$ cat config.mk
export PLATFORM = ihp-sg13g2
export DESIGN_NAME = lane_fifo_scheduler_flat
export DESIGN_NICKNAME = d
export VERILOG_FILES = /design/src/rtl/lane_fifo_scheduler_if.sv /design/src/rtl/lane_fifo_scheduler.sv /design/src/flat_wrapper.sv
export SDC_FILE = /design/constraint.sdc
export NUM_CORES = 1
export LEC_CHECK = 0
export ABC_AREA = 1
export BUFFER_PORTS_ARGS = -buffer_cell sg13g2_buf_2
export CAP_MARGIN = 20
export CORE_MARGIN = 20
export CORE_UTILIZATION = 29
export CTS_CLUSTER_SIZE = 5
export DETAILED_ROUTE_END_ITERATION = 12
export PLACE_DENSITY = 0.53
export SLEW_MARGIN = 10
export SYNTH_ARGS = -nofsm -noshare
export SYNTH_HDL_FRONTEND = slang
export SYNTH_SLANG_ARGS = --single-unit
$ cat constraint.sdc
create_clock -name clk -period 1.3 [get_ports clk]
set_input_delay 0.065 -clock clk [delete_from_list [all_inputs] [get_ports clk]]
set_output_delay 0.065 -clock clk [all_outputs]
set_load 0.02 [all_outputs]
$ cat src/rtl/lane_fifo_scheduler_if.sv
`default_nettype none
// ============================================================================
// Module      : lane_fifo_scheduler_if
// Description : Bundle of every signal between the two-lane scheduler and
//               its environment (lane FIFOs, downstream FIFO, link status).
//   Link / status inputs : active, down_almost_full
//   Lane FIFO inputs     : empty_f1/f2, almost_full_f1/f2, data_f1/f2[7:0]
//   Lane FIFO outputs    : pop_f1, pop_f2
//   Downstream outputs   : push_out, data_out[7:0], lane_id
//   Status output        : state[1:0]
//   Optional (SCHED_STATS_EN) : cnt_f1[15:0], cnt_f2[15:0]
//   Modports: master = scheduler side, slave = environment side.
// Revision    : 1.0 - initial release
// ============================================================================
interface lane_fifo_scheduler_if;
  logic       active;
  logic       empty_f1;
  logic       empty_f2;
  logic       almost_full_f1;
  logic       almost_full_f2;
  logic [7:0] data_f1;
  logic [7:0] data_f2;
  logic       down_almost_full;
  logic       pop_f1;
  logic       pop_f2;
  logic       push_out;
  logic [7:0] data_out;
  logic       lane_id;
  logic [1:0] state;
`ifdef SCHED_STATS_EN
  logic [15:0] cnt_f1;
  logic [15:0] cnt_f2;

  modport master (
    input  active, empty_f1, empty_f2, almost_full_f1, almost_full_f2,
           data_f1, data_f2, down_almost_full,
    output pop_f1, pop_f2, push_out, data_out, lane_id, state,
           cnt_f1, cnt_f2
  );
  modport slave (
    output active, empty_f1, empty_f2, almost_full_f1, almost_full_f2,
           data_f1, data_f2, down_almost_full,
    input  pop_f1, pop_f2, push_out, data_out, lane_id, state,
           cnt_f1, cnt_f2
  );
`else
  modport master (
    input  active, empty_f1, empty_f2, almost_full_f1, almost_full_f2,
           data_f1, data_f2, down_almost_full,
    output pop_f1, pop_f2, push_out, data_out, lane_id, state
  );
  modport slave (
    output active, empty_f1, empty_f2, almost_full_f1, almost_full_f2,
           data_f1, data_f2, down_almost_full,
    input  pop_f1, pop_f2, push_out, data_out, lane_id, state
  );
`endif
endinterface
`default_nettype wire

$ cat src/rtl/lane_fifo_scheduler.sv
`default_nettype none
// ============================================================================
// Module      : lane_fifo_scheduler
// Description : Drains two lane FIFOs into one downstream FIFO. Lanes are
//               served in bursts of up to BURST words (round robin); a lane
//               that is almost full and non-empty pre-empts the burst. Pops
//               are combinational, the downstream push follows one cycle
//               later carrying the lane FIFO's read data.
// Ports       : clk   - system clock (posedge)
//               reset - synchronous, active-low reset
//               bus   - lane_fifo_scheduler_if.master (see interface header)
// Parameters  : BURST - max consecutive pops from one lane while the other
//                       lane has data (1..7, held in a 3-bit counter)
// Options     : SCHED_STATS_EN - adds saturating per-lane push counters
//                                bus.cnt_f1 / bus.cnt_f2
// Revision    : 1.0 - initial release
// ============================================================================
module lane_fifo_scheduler #(
  parameter int BURST = 4
) (
  input  logic                  clk,
  input  logic                  reset,
  lane_fifo_scheduler_if.master bus
);

  localparam logic [1:0] ST_RESET  = 2'd0;
  localparam logic [1:0] ST_INIT   = 2'd1;
  localparam logic [1:0] ST_IDLE   = 2'd2;
  localparam logic [1:0] ST_ACTIVE = 2'd3;

  localparam logic [2:0] C_BURST   = 3'(BURST);
  localparam logic [2:0] C_CNT_MAX = 3'd7;

  // --------------------------------------------------------------------------
  // State
  // --------------------------------------------------------------------------
  logic [1:0] r_state;
  logic [2:0] r_burst;      // pops taken from the current lane in this burst
  logic       r_rr;         // current lane: 0 = f1, 1 = f2
  logic       r_pend;       // a pop was issued last cycle
  logic       r_pend_lane;  // lane of that pop
  logic [7:0] r_last_data;  // data_out held between pushes
  logic       r_last_lane;  // lane_id held between pushes

  // --------------------------------------------------------------------------
  // Lane selection
  // --------------------------------------------------------------------------
  logic w_ne1;
  logic w_ne2;
  logic w_urg1;
  logic w_urg2;
  logic w_cur_ne;
  logic w_oth_ne;
  logic w_pop_ok;
  logic w_pop_lane;
  logic w_switch;

  assign w_ne1    = ~bus.empty_f1;
  assign w_ne2    = ~bus.empty_f2;
  assign w_urg1   = w_ne1 & bus.almost_full_f1;
  assign w_urg2   = w_ne2 & bus.almost_full_f2;
  assign w_cur_ne = r_rr ? w_ne2 : w_ne1;
  assign w_oth_ne = r_rr ? w_ne1 : w_ne2;

  // Pops are gated by reset directly so they fall the moment reset drops,
  // not one edge later.
  assign w_pop_ok = reset & (r_state == ST_ACTIVE) & bus.active &
                    ~bus.down_almost_full & (w_ne1 | w_ne2);

  always_comb begin
    w_pop_lane = r_rr;
    if (w_urg1 ^ w_urg2) begin
      // Exactly one urgent lane: it wins regardless of the burst count.
      w_pop_lane = w_urg2;
    end else if (w_cur_ne && ((r_burst < C_BURST) || !w_oth_ne)) begin
      // Stay on the current lane while the burst lasts, or indefinitely
      // while the other lane has nothing to give.
      w_pop_lane = r_rr;
    end else begin
      // Burst exhausted or current lane empty; w_pop_ok guarantees the
      // other lane has data whenever this branch leads to a pop.
      w_pop_lane = ~r_rr;
    end
  end

  assign w_switch   = (w_pop_lane != r_rr);
  assign bus.pop_f1 = w_pop_ok & ~w_pop_lane;
  assign bus.pop_f2 = w_pop_ok &  w_pop_lane;

  // --------------------------------------------------------------------------
  // Push side: lane FIFO read data arrives the cycle after the pop and is
  // forwarded straight through, so the push lands exactly one cycle after
  // the pop. A push whose cycle sees reset low is discarded.
  // --------------------------------------------------------------------------
  logic       w_push;
  logic [7:0] w_push_data;

  assign w_push       = r_pend & reset;
  assign w_push_data  = r_pend_lane ? bus.data_f2 : bus.data_f1;
  assign bus.push_out = w_push;
  assign bus.data_out = w_push ? w_push_data : r_last_data;
  assign bus.lane_id  = w_push ? r_pend_lane : r_last_lane;
  assign bus.state    = r_state;

  // --------------------------------------------------------------------------
  // FSM, burst counter and push pipeline
  // --------------------------------------------------------------------------
  always_ff @(posedge clk) begin
    if (!reset) begin
      r_state     <= ST_RESET;
      r_burst     <= 3'd0;
      r_rr        <= 1'b0;
      r_pend      <= 1'b0;
      r_pend_lane <= 1'b0;
      r_last_data <= 8'h00;
      r_last_lane <= 1'b0;
    end else begin
      case (r_state)
        ST_RESET: begin
          r_state <= ST_INIT;
        end
        ST_INIT: begin
          r_state <= ST_IDLE;
          r_burst <= 3'd0;
          r_rr    <= 1'b0;
        end
        ST_IDLE: begin
          if (bus.active && !bus.down_almost_full && (w_ne1 || w_ne2)) begin
            r_state <= ST_ACTIVE;
          end
        end
        ST_ACTIVE: begin
          // Both lanes empty implies no pop this cycle.
          if (!bus.active || (!w_ne1 && !w_ne2)) begin
            r_state <= ST_IDLE;
          end
          if (w_pop_ok) begin
            if (w_switch) begin
              r_rr    <= w_pop_lane;
              r_burst <= 3'd1;
            end else if (r_burst != C_CNT_MAX) begin
              // Saturate: a lane served alone past BURST must not wrap
              // the count back into a fresh burst.
              r_burst <= r_burst + 3'd1;
            end
          end
        end
        default: begin
          r_state <= ST_RESET;
        end
      endcase

      r_pend      <= w_pop_ok;
      r_pend_lane <= w_pop_lane;
      if (w_push) begin
        r_last_data <= w_push_data;
        r_last_lane <= r_pend_lane;
      end
    end
  end

`ifdef SCHED_STATS_EN
  // --------------------------------------------------------------------------
  // Saturating per-lane push counters
  // --------------------------------------------------------------------------
  logic [15:0] r_cnt_f1;
  logic [15:0] r_cnt_f2;

  always_ff @(posedge clk) begin
    if (!reset) begin
      r_cnt_f1 <= 16'h0000;
      r_cnt_f2 <= 16'h0000;
    end else if (w_push) begin
      if (!r_pend_lane && (r_cnt_f1 != 16'hFFFF)) begin
        r_cnt_f1 <= r_cnt_f1 + 16'h0001;
      end
      if (r_pend_lane && (r_cnt_f2 != 16'hFFFF)) begin
        r_cnt_f2 <= r_cnt_f2 + 16'h0001;
      end
    end
  end

  assign bus.cnt_f1 = r_cnt_f1;
  assign bus.cnt_f2 = r_cnt_f2;
`endif

endmodule
`default_nettype wire
$ cat src/flat_wrapper.sv
// flat-port wrapper written by rule: the top's interface ports become plain ports
module lane_fifo_scheduler_flat 
#(
  parameter int BURST = 4
)
  (clk, reset, bus_active, bus_empty_f1, bus_empty_f2, bus_almost_full_f1, bus_almost_full_f2, bus_data_f1, bus_data_f2, bus_down_almost_full, bus_pop_f1, bus_pop_f2, bus_push_out, bus_data_out, bus_lane_id, bus_state);
  lane_fifo_scheduler_if bus_i ();
  input  logic clk;
  input  logic reset;
  input wire logic [$bits(bus_i.active)-1:0] bus_active;
  input wire logic [$bits(bus_i.empty_f1)-1:0] bus_empty_f1;
  input wire logic [$bits(bus_i.empty_f2)-1:0] bus_empty_f2;
  input wire logic [$bits(bus_i.almost_full_f1)-1:0] bus_almost_full_f1;
  input wire logic [$bits(bus_i.almost_full_f2)-1:0] bus_almost_full_f2;
  input wire logic [$bits(bus_i.data_f1)-1:0] bus_data_f1;
  input wire logic [$bits(bus_i.data_f2)-1:0] bus_data_f2;
  input wire logic [$bits(bus_i.down_almost_full)-1:0] bus_down_almost_full;
  output wire logic [$bits(bus_i.pop_f1)-1:0] bus_pop_f1;
  output wire logic [$bits(bus_i.pop_f2)-1:0] bus_pop_f2;
  output wire logic [$bits(bus_i.push_out)-1:0] bus_push_out;
  output wire logic [$bits(bus_i.data_out)-1:0] bus_data_out;
  output wire logic [$bits(bus_i.lane_id)-1:0] bus_lane_id;
  output wire logic [$bits(bus_i.state)-1:0] bus_state;
  assign bus_i.active = bus_active;
  assign bus_i.empty_f1 = bus_empty_f1;
  assign bus_i.empty_f2 = bus_empty_f2;
  assign bus_i.almost_full_f1 = bus_almost_full_f1;
  assign bus_i.almost_full_f2 = bus_almost_full_f2;
  assign bus_i.data_f1 = bus_data_f1;
  assign bus_i.data_f2 = bus_data_f2;
  assign bus_i.down_almost_full = bus_down_almost_full;
  assign bus_pop_f1 = bus_i.pop_f1;
  assign bus_pop_f2 = bus_i.pop_f2;
  assign bus_push_out = bus_i.push_out;
  assign bus_data_out = bus_i.data_out;
  assign bus_lane_id = bus_i.lane_id;
  assign bus_state = bus_i.state;
  lane_fifo_scheduler #(.BURST(BURST)) u_core (.clk(clk), .reset(reset), .bus(bus_i));
endmodule
==> results of run 1 <==
worst max-delay path by stage:
stage	to	slack, ns	cells past startpoint
2_1_floorplan	u_core.r_burst[0]	0.26	8
3_3_place_gp	u_core.r_rr	0.26	7
3_5_place_dp	u_core.r_rr	0.21	7
4_1_cts	u_core.r_rr	0.20	7
5_1_grt	u_core.r_rr	0.09	7
6_report	u_core.r_rr	0.18	7
stage by stage:
step	power [mW]	setup slack, ns	hold WS, ns
finish	1.14	0.176	0.0735
global route	1.19	0.0892	0.0679
CTS	1.15	0.199	0.0713
detailed placement	0.872	0.205	0.272
global placement	0.869	0.258	0.265
floorplan	0.821	0.259	0.151
cells in the final DEF (no fill, tap or decap), drive strengths merged:
cell type and instances:
buf 48, nand2 38, a21oi 26, inv 26
dfrbpq 17, tiehi 17, o21ai 9, nand3 5
nor2 4, nand2b 4, xnor2 2, nand3b 1
nor2b 1, a22oi 1
power groups by stage:
stage	Combinational, mW	Clock (mW)	Sequential, mW
6_report	0.123	0.276	0.741
5_1_grt	0.137	0.312	0.742
4_1_cts	0.123	0.289	0.741
3_5_place_dp	0.122	0	0.750
3_3_place_gp	0.119	0	0.749
2_1_floorplan	0.0701	0	0.751
tightest hold or removal path, cell delays in order:
cell and delay (ns):
buf_2 0.09, nand2_1 0.05, nor2b_1 0.03
cell type report:
type	instances	area share
clock inverters	3	0.00698
clock buffers	5	0.0310
multi-input cells	91	0.335
inverters	23	0.0566
repair buffers	43	0.162
flip-flops and latches	17	0.356
tie cells	17	0.0527
cell families (layout without fill, tap and decap cells):
family | count (synthesis) | in the layout | share of synthesized area
AND/OR/NAND/NOR | 53 | 53 | 0.237
AO/OA/AOI/OAI | 36 | 36 | 0.188
buffers and inverters | 26 | 74 | 0.0867
flip-flops | 17 | 17 | 0.468
XOR/XNOR | 2 | 2 | 0.0163
other | 1 | 17 | 0.00408
layer usage:
layer | part of all wire | routed length (um) | global-route usage | vias to the layer above
Metal1 | - | - | - | 549
Metal2 | 0.50 | 1920 | 0.0904 | 410
Metal3 | 0.49 | 1880 | 0.0689 | 10
Metal4 | 0.0050 | 19 | 0 | 0
Metal5 | 0 | 0 | 0 | -
sequential cells by signal, summed over array words and instances, names as in the netlist:
register,count
u_core.r_last_data,8
u_core.r_burst,3
u_core.bus.state,2
u_core.r_last_lane,1
u_core.r_pend,1
u_core.r_pend_lane,1
u_core.r_rr,1
==> results.sh, run 1 <==
export IMPL_status="finished clean"
export IMPL_dieArea_um2=14000
export IMPL_finalHoldViolCount=0
export IMPL_synth_top_area_frac=0.468
export IMPL_place_area_um2=2250
export IMPL_cts_resized_gates=0
export IMPL_first_pass_iters=4
export IMPL_numCtsBuffers=5
export IMPL_fin_area_um2=2340
export IMPL_rsz0062_at_grt="false"
export IMPL_globalRouteTotalUtil=0.0392
export IMPL_synth_warnings=1
export IMPL_crit_chain="nand2_1, nor2_1, nand3b_1, a21oi_2, nand2_2, nand2_1, a22oi_1"
export IMPL_cts_sinks=17
export IMPL_syn_avg_cell_area_um2=13.2
export IMPL_worstSetupPathType="flop to flop"
export IMPL_period_needed_ns=1.12
export IMPL_r2r_start="u_core.bus.state[1]"
export IMPL_synth_seq_cells=17
export IMPL_grt_max_degree=9
export IMPL_ys_types=19
export IMPL_multiInputGateArea_um2=784
export IMPL_core_um2=5880
export IMPL_arrival_ns=1.18
export IMPL_comb_power_share=0.108
export IMPL_cts_hold_buffers=0
export IMPL_wirelength_um=3820
export IMPL_setup_tns_ns=0
export IMPL_slew_headroom=0.932
export IMPL_seq_area_um2=833
export IMPL_taps=0
export IMPL_intPower_mw=0.931
export IMPL_slowest_stage="dfrbpq_1"
export IMPL_fin_crit_sh=0.865
export IMPL_setup_violations=0
export IMPL_cts_root_buf="buf_4"
export IMPL_viasPerCell=4.87
export IMPL_synthTopCellsByArea="dfrbpq_1, nand2_1, a21oi_1"
export IMPL_final_cells=199
export IMPL_dp_final_hpwl_um=3280
export IMPL_crit_top_cell="nand2_1"
export IMPL_rrSetupSlack_ns=0.18
export IMPL_fin_util=0.398
export IMPL_nets=222
export IMPL_worstSetupStartpoint="u_core.bus.state[1]"
export IMPL_rows=20
export IMPL_grt_pass1_wl_um=6010
export IMPL_die_h_um=118
export IMPL_grt_pass1_vias=962
export IMPL_power_net_switching_mw=0.209
export IMPL_clk_path_buf_depth=2
export IMPL_pwr_share_seq=0.650
export IMPL_yosys_most_used_dff="dfrbpq_1"
export IMPL_post_cts_setup_buffers=0
export IMPL_cp_start_kind="flop"
export IMPL_yosysSeqAreaShare=0.468
export IMPL_vdd_drop_max_mv=6.08
export IMPL_post_drt_wl_per_cell_um=19.2
export IMPL_p_sw_frac=0.183
export IMPL_num_fill_cells=405
export IMPL_initial_core_util=0.302
export IMPL_p_leak_nw=226
export IMPL_crit_family="simple AND/OR/NAND/NOR gates"
export IMPL_min_path_cells=3
export IMPL_p_per_area_nw_per_um2=487
export IMPL_route_vias_total=969
export IMPL_worstPathRequired_ns=1.36
export IMPL_gp_congestion=0.528
export IMPL_synth_largest_area_cell="dfrbpq_1"
export IMPL_holdPathEnd="u_core.r_burst[0]"
export IMPL_skew_ns=0.00308
export IMPL_crit_fanout=5
export IMPL_tightest_slew_ns=0.170
export IMPL_drv_fanout=0
export IMPL_regToRegEndpoint="u_core.r_rr"
export IMPL_dp_cells=191
export IMPL_yosys_top_cells_count="nand2_1, a21oi_1, inv_1"
export IMPL_dr_first_iter_drc_count=37
export IMPL_clk_pin_slew_ns=0.04
export IMPL_p_clk_frac=0.242
export IMPL_min_path_type="input pin to flop"
export IMPL_portBuffers=37
export IMPL_die_w_um=118
export IMPL_maxCapViolations=0
export IMPL_cp_num_buf_inv=0
export IMPL_rr_worst_depth=7
export IMPL_synthCells=135
export IMPL_slowest_delay_ns=0.22
export IMPL_min_delay_start="reset"
export IMPL_area_growth_pct=31.6
export IMPL_drive_gt1_frac=0.241
export IMPL_drc=0
export IMPL_io_pins=38
export IMPL_crit_path_end_kind="flop"
export IMPL_antennaDiodeCount=0
export IMPL_timing_fmax_mhz=890
export IMPL_insertion_delay_ns=0.18
export IMPL_cts_tree="built"
export IMPL_yosysMostFrequentCell="nand2_1"
export IMPL_htreeDepth=2
export IMPL_ant_nets=0
export IMPL_synth_cell_area_um2=1780
export IMPL_antenna_found_initial=0
export IMPL_final_max_slew_viol_count=0
export IMPL_grt_overflow=0
No activity file was read; power rests on OpenSTA's default activity.
==> run 2, diff against run 1 <==
Settings changed: HOLD_SLACK_MARGIN set to 0.1, SLEW_MARGIN 10 to 5.
Clock period 1.3 ns to 1.18 ns, I/O delays scaled along.
==> run 2 against run 1 <==
Critical endpoint is now u_core.r_burst[0]. Sequential share of layout area down 0.42 points. Die area is the same. Core utilization grew 0.65 points. Cell area grew 1.6%. Routed wire length decreased by 0.97%. Setup slack worse by 0.066 ns. Hold slack improved by 0.038 ns. Combinational power increased by 11%. Highest routed layer unchanged.
==> results.sh, run 2 (synthesis results as in run 1) <==
export IMPL_cp_start_kind="flop"
export IMPL_globalRouteTotalUtil=0.0394
export IMPL_cp_num_buf_inv=1
export IMPL_gp_congestion=0.526
export IMPL_core_um2=5880
export IMPL_dp_final_hpwl_um=3260
export IMPL_tightest_slew_ns=0.146
export IMPL_wirelength_um=3780
export IMPL_p_leak_nw=224
export IMPL_p_per_area_nw_per_um2=529
export IMPL_grt_overflow=0
export IMPL_fin_crit_sh=0.907
export IMPL_regToRegEndpoint="u_core.r_burst[0]"
export IMPL_slowest_delay_ns=0.21
export IMPL_numCtsBuffers=5
export IMPL_antenna_found_initial=0
export IMPL_r2r_start="u_core.bus.state[0]"
export IMPL_antennaDiodeCount=0
export IMPL_crit_fanout=5
export IMPL_largest_register_ff_count=8
export IMPL_arrival_ns=1.14
export IMPL_rows=20
export IMPL_worstSetupPathType="flop to flop"
export IMPL_worstSetupStartpoint="u_core.bus.state[0]"
export IMPL_drc=0
export IMPL_crit_top_cell="nand2_2"
export IMPL_final_common_cell="buf_2"
export IMPL_grt_pass1_wl_um=6000
export IMPL_dieArea_um2=14000
export IMPL_nets=225
export IMPL_grt_max_degree=9
export IMPL_dr_first_iter_drc_count=38
export IMPL_skew_ns=0.00279
export IMPL_num_fill_cells=412
export IMPL_worstPathRequired_ns=1.25
export IMPL_period_needed_ns=1.07
export IMPL_post_drt_wl_per_cell_um=18.7
export IMPL_clk_pin_slew_ns=0.04
export IMPL_crit_chain="nand2_2, nor2_1, nand3b_1, buf_1, a21oi_2, nand2_2, nand2_2, nand2b_2, nor2b_1"
export IMPL_cp_depth=9
export IMPL_setup_tns_ns=0
export IMPL_initial_core_util=0.302
export IMPL_slowest_stage="dfrbpq_1"
export IMPL_slew_headroom=0.942
export IMPL_area_growth_pct=33.8
export IMPL_rsz0062_at_grt="false"
export IMPL_cts_sinks=17
export IMPL_die_w_um=118
export IMPL_final_cell_mix="buf_2, nand2_1, a21oi_1"
export IMPL_ant_nets=0
export IMPL_min_path_type="input pin to flop"
export IMPL_seq_area_um2=836
export IMPL_rrSetupSlack_ns=0.11
export IMPL_crit_end="u_core.r_burst[0]"
export IMPL_cts_tree="built"
export IMPL_regMostFlops="u_core.r_last_data"
export IMPL_io_pins=38
export IMPL_maxCapViolations=0
export IMPL_multiInputGateArea_um2=787
export IMPL_rr_worst_depth=9
export IMPL_route_vias_total=963
export IMPL_grt_pass1_vias=987
export IMPL_crit_path_end_kind="flop"
export IMPL_timing_fmax_mhz=934
export IMPL_crit_family="simple AND/OR/NAND/NOR gates"
export IMPL_vdd_drop_max_mv=4.55
export IMPL_taps=0
export IMPL_finalHoldViolCount=0
export IMPL_drv_fanout=0
export IMPL_drive_gt1_frac=0.252
export IMPL_cts_root_buf="buf_4"
export IMPL_status="finished clean"
export IMPL_fin_util=0.405
export IMPL_clk_path_buf_depth=2
export IMPL_htreeDepth=2
export IMPL_die_h_um=118
export IMPL_portBuffers=37
export IMPL_viasPerCell=4.77
export IMPL_setup_violations=0
export IMPL_first_pass_iters=4
export IMPL_final_max_slew_viol_count=0
export IMPL_insertion_delay_ns=0.18
[run 2: changes by cell type in the layout (fill, tap and decap cells not counted)]
cell and delta:
nand2_2 +1, dlygate4sd3_1 +1, buf_1 +2, dfrbpq_1 -2, dfrbpq_2 +2, nand2_1 -1
[run 2: worst min-delay path, stage by stage]
cell,delay [ns]
buf_2,0.06
a21oi_1,0.06
nand2b_1,0.04
a21oi_1,0.05
[run 2: cell type report]
type	instances	share of cell area
clock buffer	5	0.0305
tie	17	0.0519
multi-input combinational	91	0.331
inverter	23	0.0557
timing repair buffer	46	0.172
sequential	17	0.352
clock inverter	3	0.00686
[run 2: repair_timing]
item | 4_1_cts | 5_1_grt
setup endpoints to repair | 0 | 4
hold buffers | 1 | 0
resized for setup | 0 | 3
hold endpoints to repair | 3 | 0
setup buffers | 0 | 1
[run 2: per-stage QoR]
| stage | power, mW | setup WS [ns] | hold WS, ns | cell area [um^2] | std cells |
|---|---|---|---|---|---|
| 5_1_grt | 1.32 | 0.00423 | 0.114 | 2380 | 202 |
| 4_1_cts | 1.27 | 0.0120 | 0.104 | 2360 | 201 |
| 2_1_floorplan | 0.905 | 0.139 | 0.145 | 1890 | 151 |
| 6_report | 1.26 | 0.109 | 0.112 | 2380 | 202 |
| 3_3_place_gp | 0.957 | 0.145 | 0.257 | 2260 | 192 |
| 3_5_place_dp | 0.960 | 0.0899 | 0.268 | 2260 | 192 |
[run 2: worst min-delay path by stage]
stage / from / endpoint / cells after the start
6_report: bus_down_almost_full / u_core.bus.state[0] / 4
5_1_grt: bus_down_almost_full / u_core.bus.state[0] / 4
4_1_cts: bus_down_almost_full / u_core.bus.state[0] / 4
3_5_place_dp: reset / u_core.r_burst[0] / 3
3_3_place_gp: reset / u_core.r_burst[0] / 3
2_1_floorplan: reset / u_core.r_burst[0] / 2
[run 2: metal layers]
metal	share of wire	track usage	vias to the layer above	wire (um)
Metal1	-	-	559	-
Metal2	0.50	0.0932	398	1910
Metal3	0.49	0.0676	6	1850
Metal4	0.0042	0	0	16
Metal5	0	0	-	0
[run 2: power by group]
part,switching (mW),internal (mW)
Combinational,0.0767,0.0590
Clock,0.139,0.163
Sequential,0.0123,0.807
==> run 3, diff against run 2 <==
Settings changed: CELL_PAD_IN_SITES_DETAIL_PLACEMENT set to 1, CELL_PAD_IN_SITES_GLOBAL_PLACEMENT set to 2, CORE_MARGIN 20 to 30, PLACE_DENSITY 0.53 to 0.82.
==> run 3 against run 2 <==
Sequential share of layout area about the same. Clock power grew 4%. Final cell count shrank 0.99%. Sequential power barely moved. Critical endpoint is now bus_pop_f1. Largest power group unchanged.
==> results.sh, run 3 (synthesis results as in run 1) <==
export IMPL_setup_tns_ns=0
export IMPL_setup_ws_ns=0.117
export IMPL_regMostFlops="u_core.r_last_data"
export IMPL_final_cell_mix="buf_2, nand2_1, a21oi_1"
export IMPL_fin_area_um2=2370
export IMPL_gp_congestion=0.524
export IMPL_clk_pin_slew_ns=0.04
export IMPL_slew_headroom=0.928
export IMPL_dieArea_um2=19100
export IMPL_cts_sinks=17
export IMPL_largest_register_ff_count=8
export IMPL_worstSetupStartpoint="u_core.bus.state[0]"
export IMPL_grt_pass1_vias=1091
export IMPL_cts_root_buf="buf_4"
export IMPL_drc=0
export IMPL_first_pass_iters=6
export IMPL_grt_pass1_wl_um=6920
export IMPL_maxCapViolations=0
export IMPL_crit_fanout=3
export IMPL_min_path_type="input pin to flop"
export IMPL_worstPathRequired_ns=1.12
export IMPL_dr_wl_metal3_um=1940
export IMPL_crit_path_end_kind="output pin"
export IMPL_finalPower_mw=1.27
export IMPL_die_w_um=138
export IMPL_numCtsBuffers=5
export IMPL_dp_final_hpwl_um=3920
export IMPL_taps=0
export IMPL_final_common_cell="buf_2"
export IMPL_antennaDiodeCount=0
export IMPL_post_place_ws_ns=0.120
export IMPL_io_pins=38
export IMPL_core_um2=5880
export IMPL_slowest_delay_ns=0.21
export IMPL_fin_util=0.404
export IMPL_timing_fmax_mhz=941
export IMPL_cp_start_kind="flop"
export IMPL_antenna_found_initial=0
export IMPL_p_leak_nw=205
export IMPL_tightest_slew_ns=0.180
export IMPL_globalRouteTotalUtil=0.0330
export IMPL_htreeDepth=2
export IMPL_area_growth_pct=33.5
export IMPL_final_max_slew_viol_count=0
export IMPL_fin_crit_sh=0.901
export IMPL_rows=20
export IMPL_clk_path_buf_depth=2
export IMPL_ant_nets=0
export IMPL_post_cts_setup_buffers=0
export IMPL_vdd_drop_max_mv=3.02
export IMPL_grt_overflow=0
export IMPL_die_h_um=138
export IMPL_grt_max_degree=9
export IMPL_drv_fanout=0
export IMPL_rsz0062_at_grt="false"
export IMPL_p_per_area_nw_per_um2=537
export IMPL_route_vias_total=972
export IMPL_status="finished clean"
export IMPL_drt_metal2_wl_um=2500
export IMPL_final_cells=200
export IMPL_wirelength_um=4480
export IMPL_setup_violations=0
export IMPL_portBuffers=37
export IMPL_nets=223
export IMPL_initial_core_util=0.302
export IMPL_cts_tree="built"
export IMPL_r2r_start="u_core.r_rr"
export IMPL_worstSetupPathType="flop to output pin"
export IMPL_route_metal4_wl_um=37
export IMPL_min_delay_start="reset"
export IMPL_insertion_delay_ns=0.19
export IMPL_arrival_ns=1.00
export IMPL_drive_gt1_frac=0.270
export IMPL_slowest_stage="dfrbpq_1"
export IMPL_skew_ns=0.00185
export IMPL_period_needed_ns=1.06
export IMPL_viasPerCell=4.86
export IMPL_dp_cells=191
export IMPL_hold_ws_ns=0.116
export IMPL_crit_chain="nand2_2, nor2_1, nand3b_1, buf_1, a21oi_1, buf_2"
export IMPL_dr_first_iter_drc_count=41
export IMPL_place_area_um2=2250
export IMPL_finalHoldViolCount=0
export IMPL_post_drt_wl_per_cell_um=22.4
run 3: worst paths after layout:
path                            slack [ns]  depth (start not counted)               endpoint
worst max-delay path                  0.12                          6             bus_pop_f1
worst max register to register        0.14                         10      u_core.r_burst[0]
worst min-delay path                  0.12                          3  u_core.r_last_data[5]
worst min register to register        0.31                          2  u_core.r_last_data[0]
run 3: area by class of cell:
cell class / count / area [um^2]
multi-input cells: 91 / 795
tie cells: 17 / 123
clock buffers: 5 / 72.6
fillers: 470 / 3510
clock inverters: 3 / 16.3
flip-flops and latches: 17 / 835
inverters: 23 / 132
repair buffers: 44 / 399
run 3: power breakdown:
part / internal [mW] / switching [mW]
logic: 0.0600 / 0.0821
registers: 0.806 / 0.0126
clock network: 0.163 / 0.150
run 3: layer usage:
| layer | part of all wire | global-route usage |
|---|---|---|
| Metal4 | 0.0083 | 0 |
| Metal2 | 0.56 | 0.0827 |
| Metal5 | 0 | 0 |
| Metal3 | 0.43 | 0.0527 |
run 3: repair_timing:
item,4_1_cts,5_1_grt
hold buffers,1,0
endpoints found under the hold margin,3,0
resized for setup,0,6
endpoints found under the setup margin,0,5
run 3: worst max-delay path, delay by kind of cell, from the launching register on:
| kind | cells | cell delay, ns |
|---|---|---|
| simple gates | 3 | 0.28 |
| buf+inv | 2 | 0.24 |
| flops | 1 | 0.21 |
| compound gates | 1 | 0.09 |
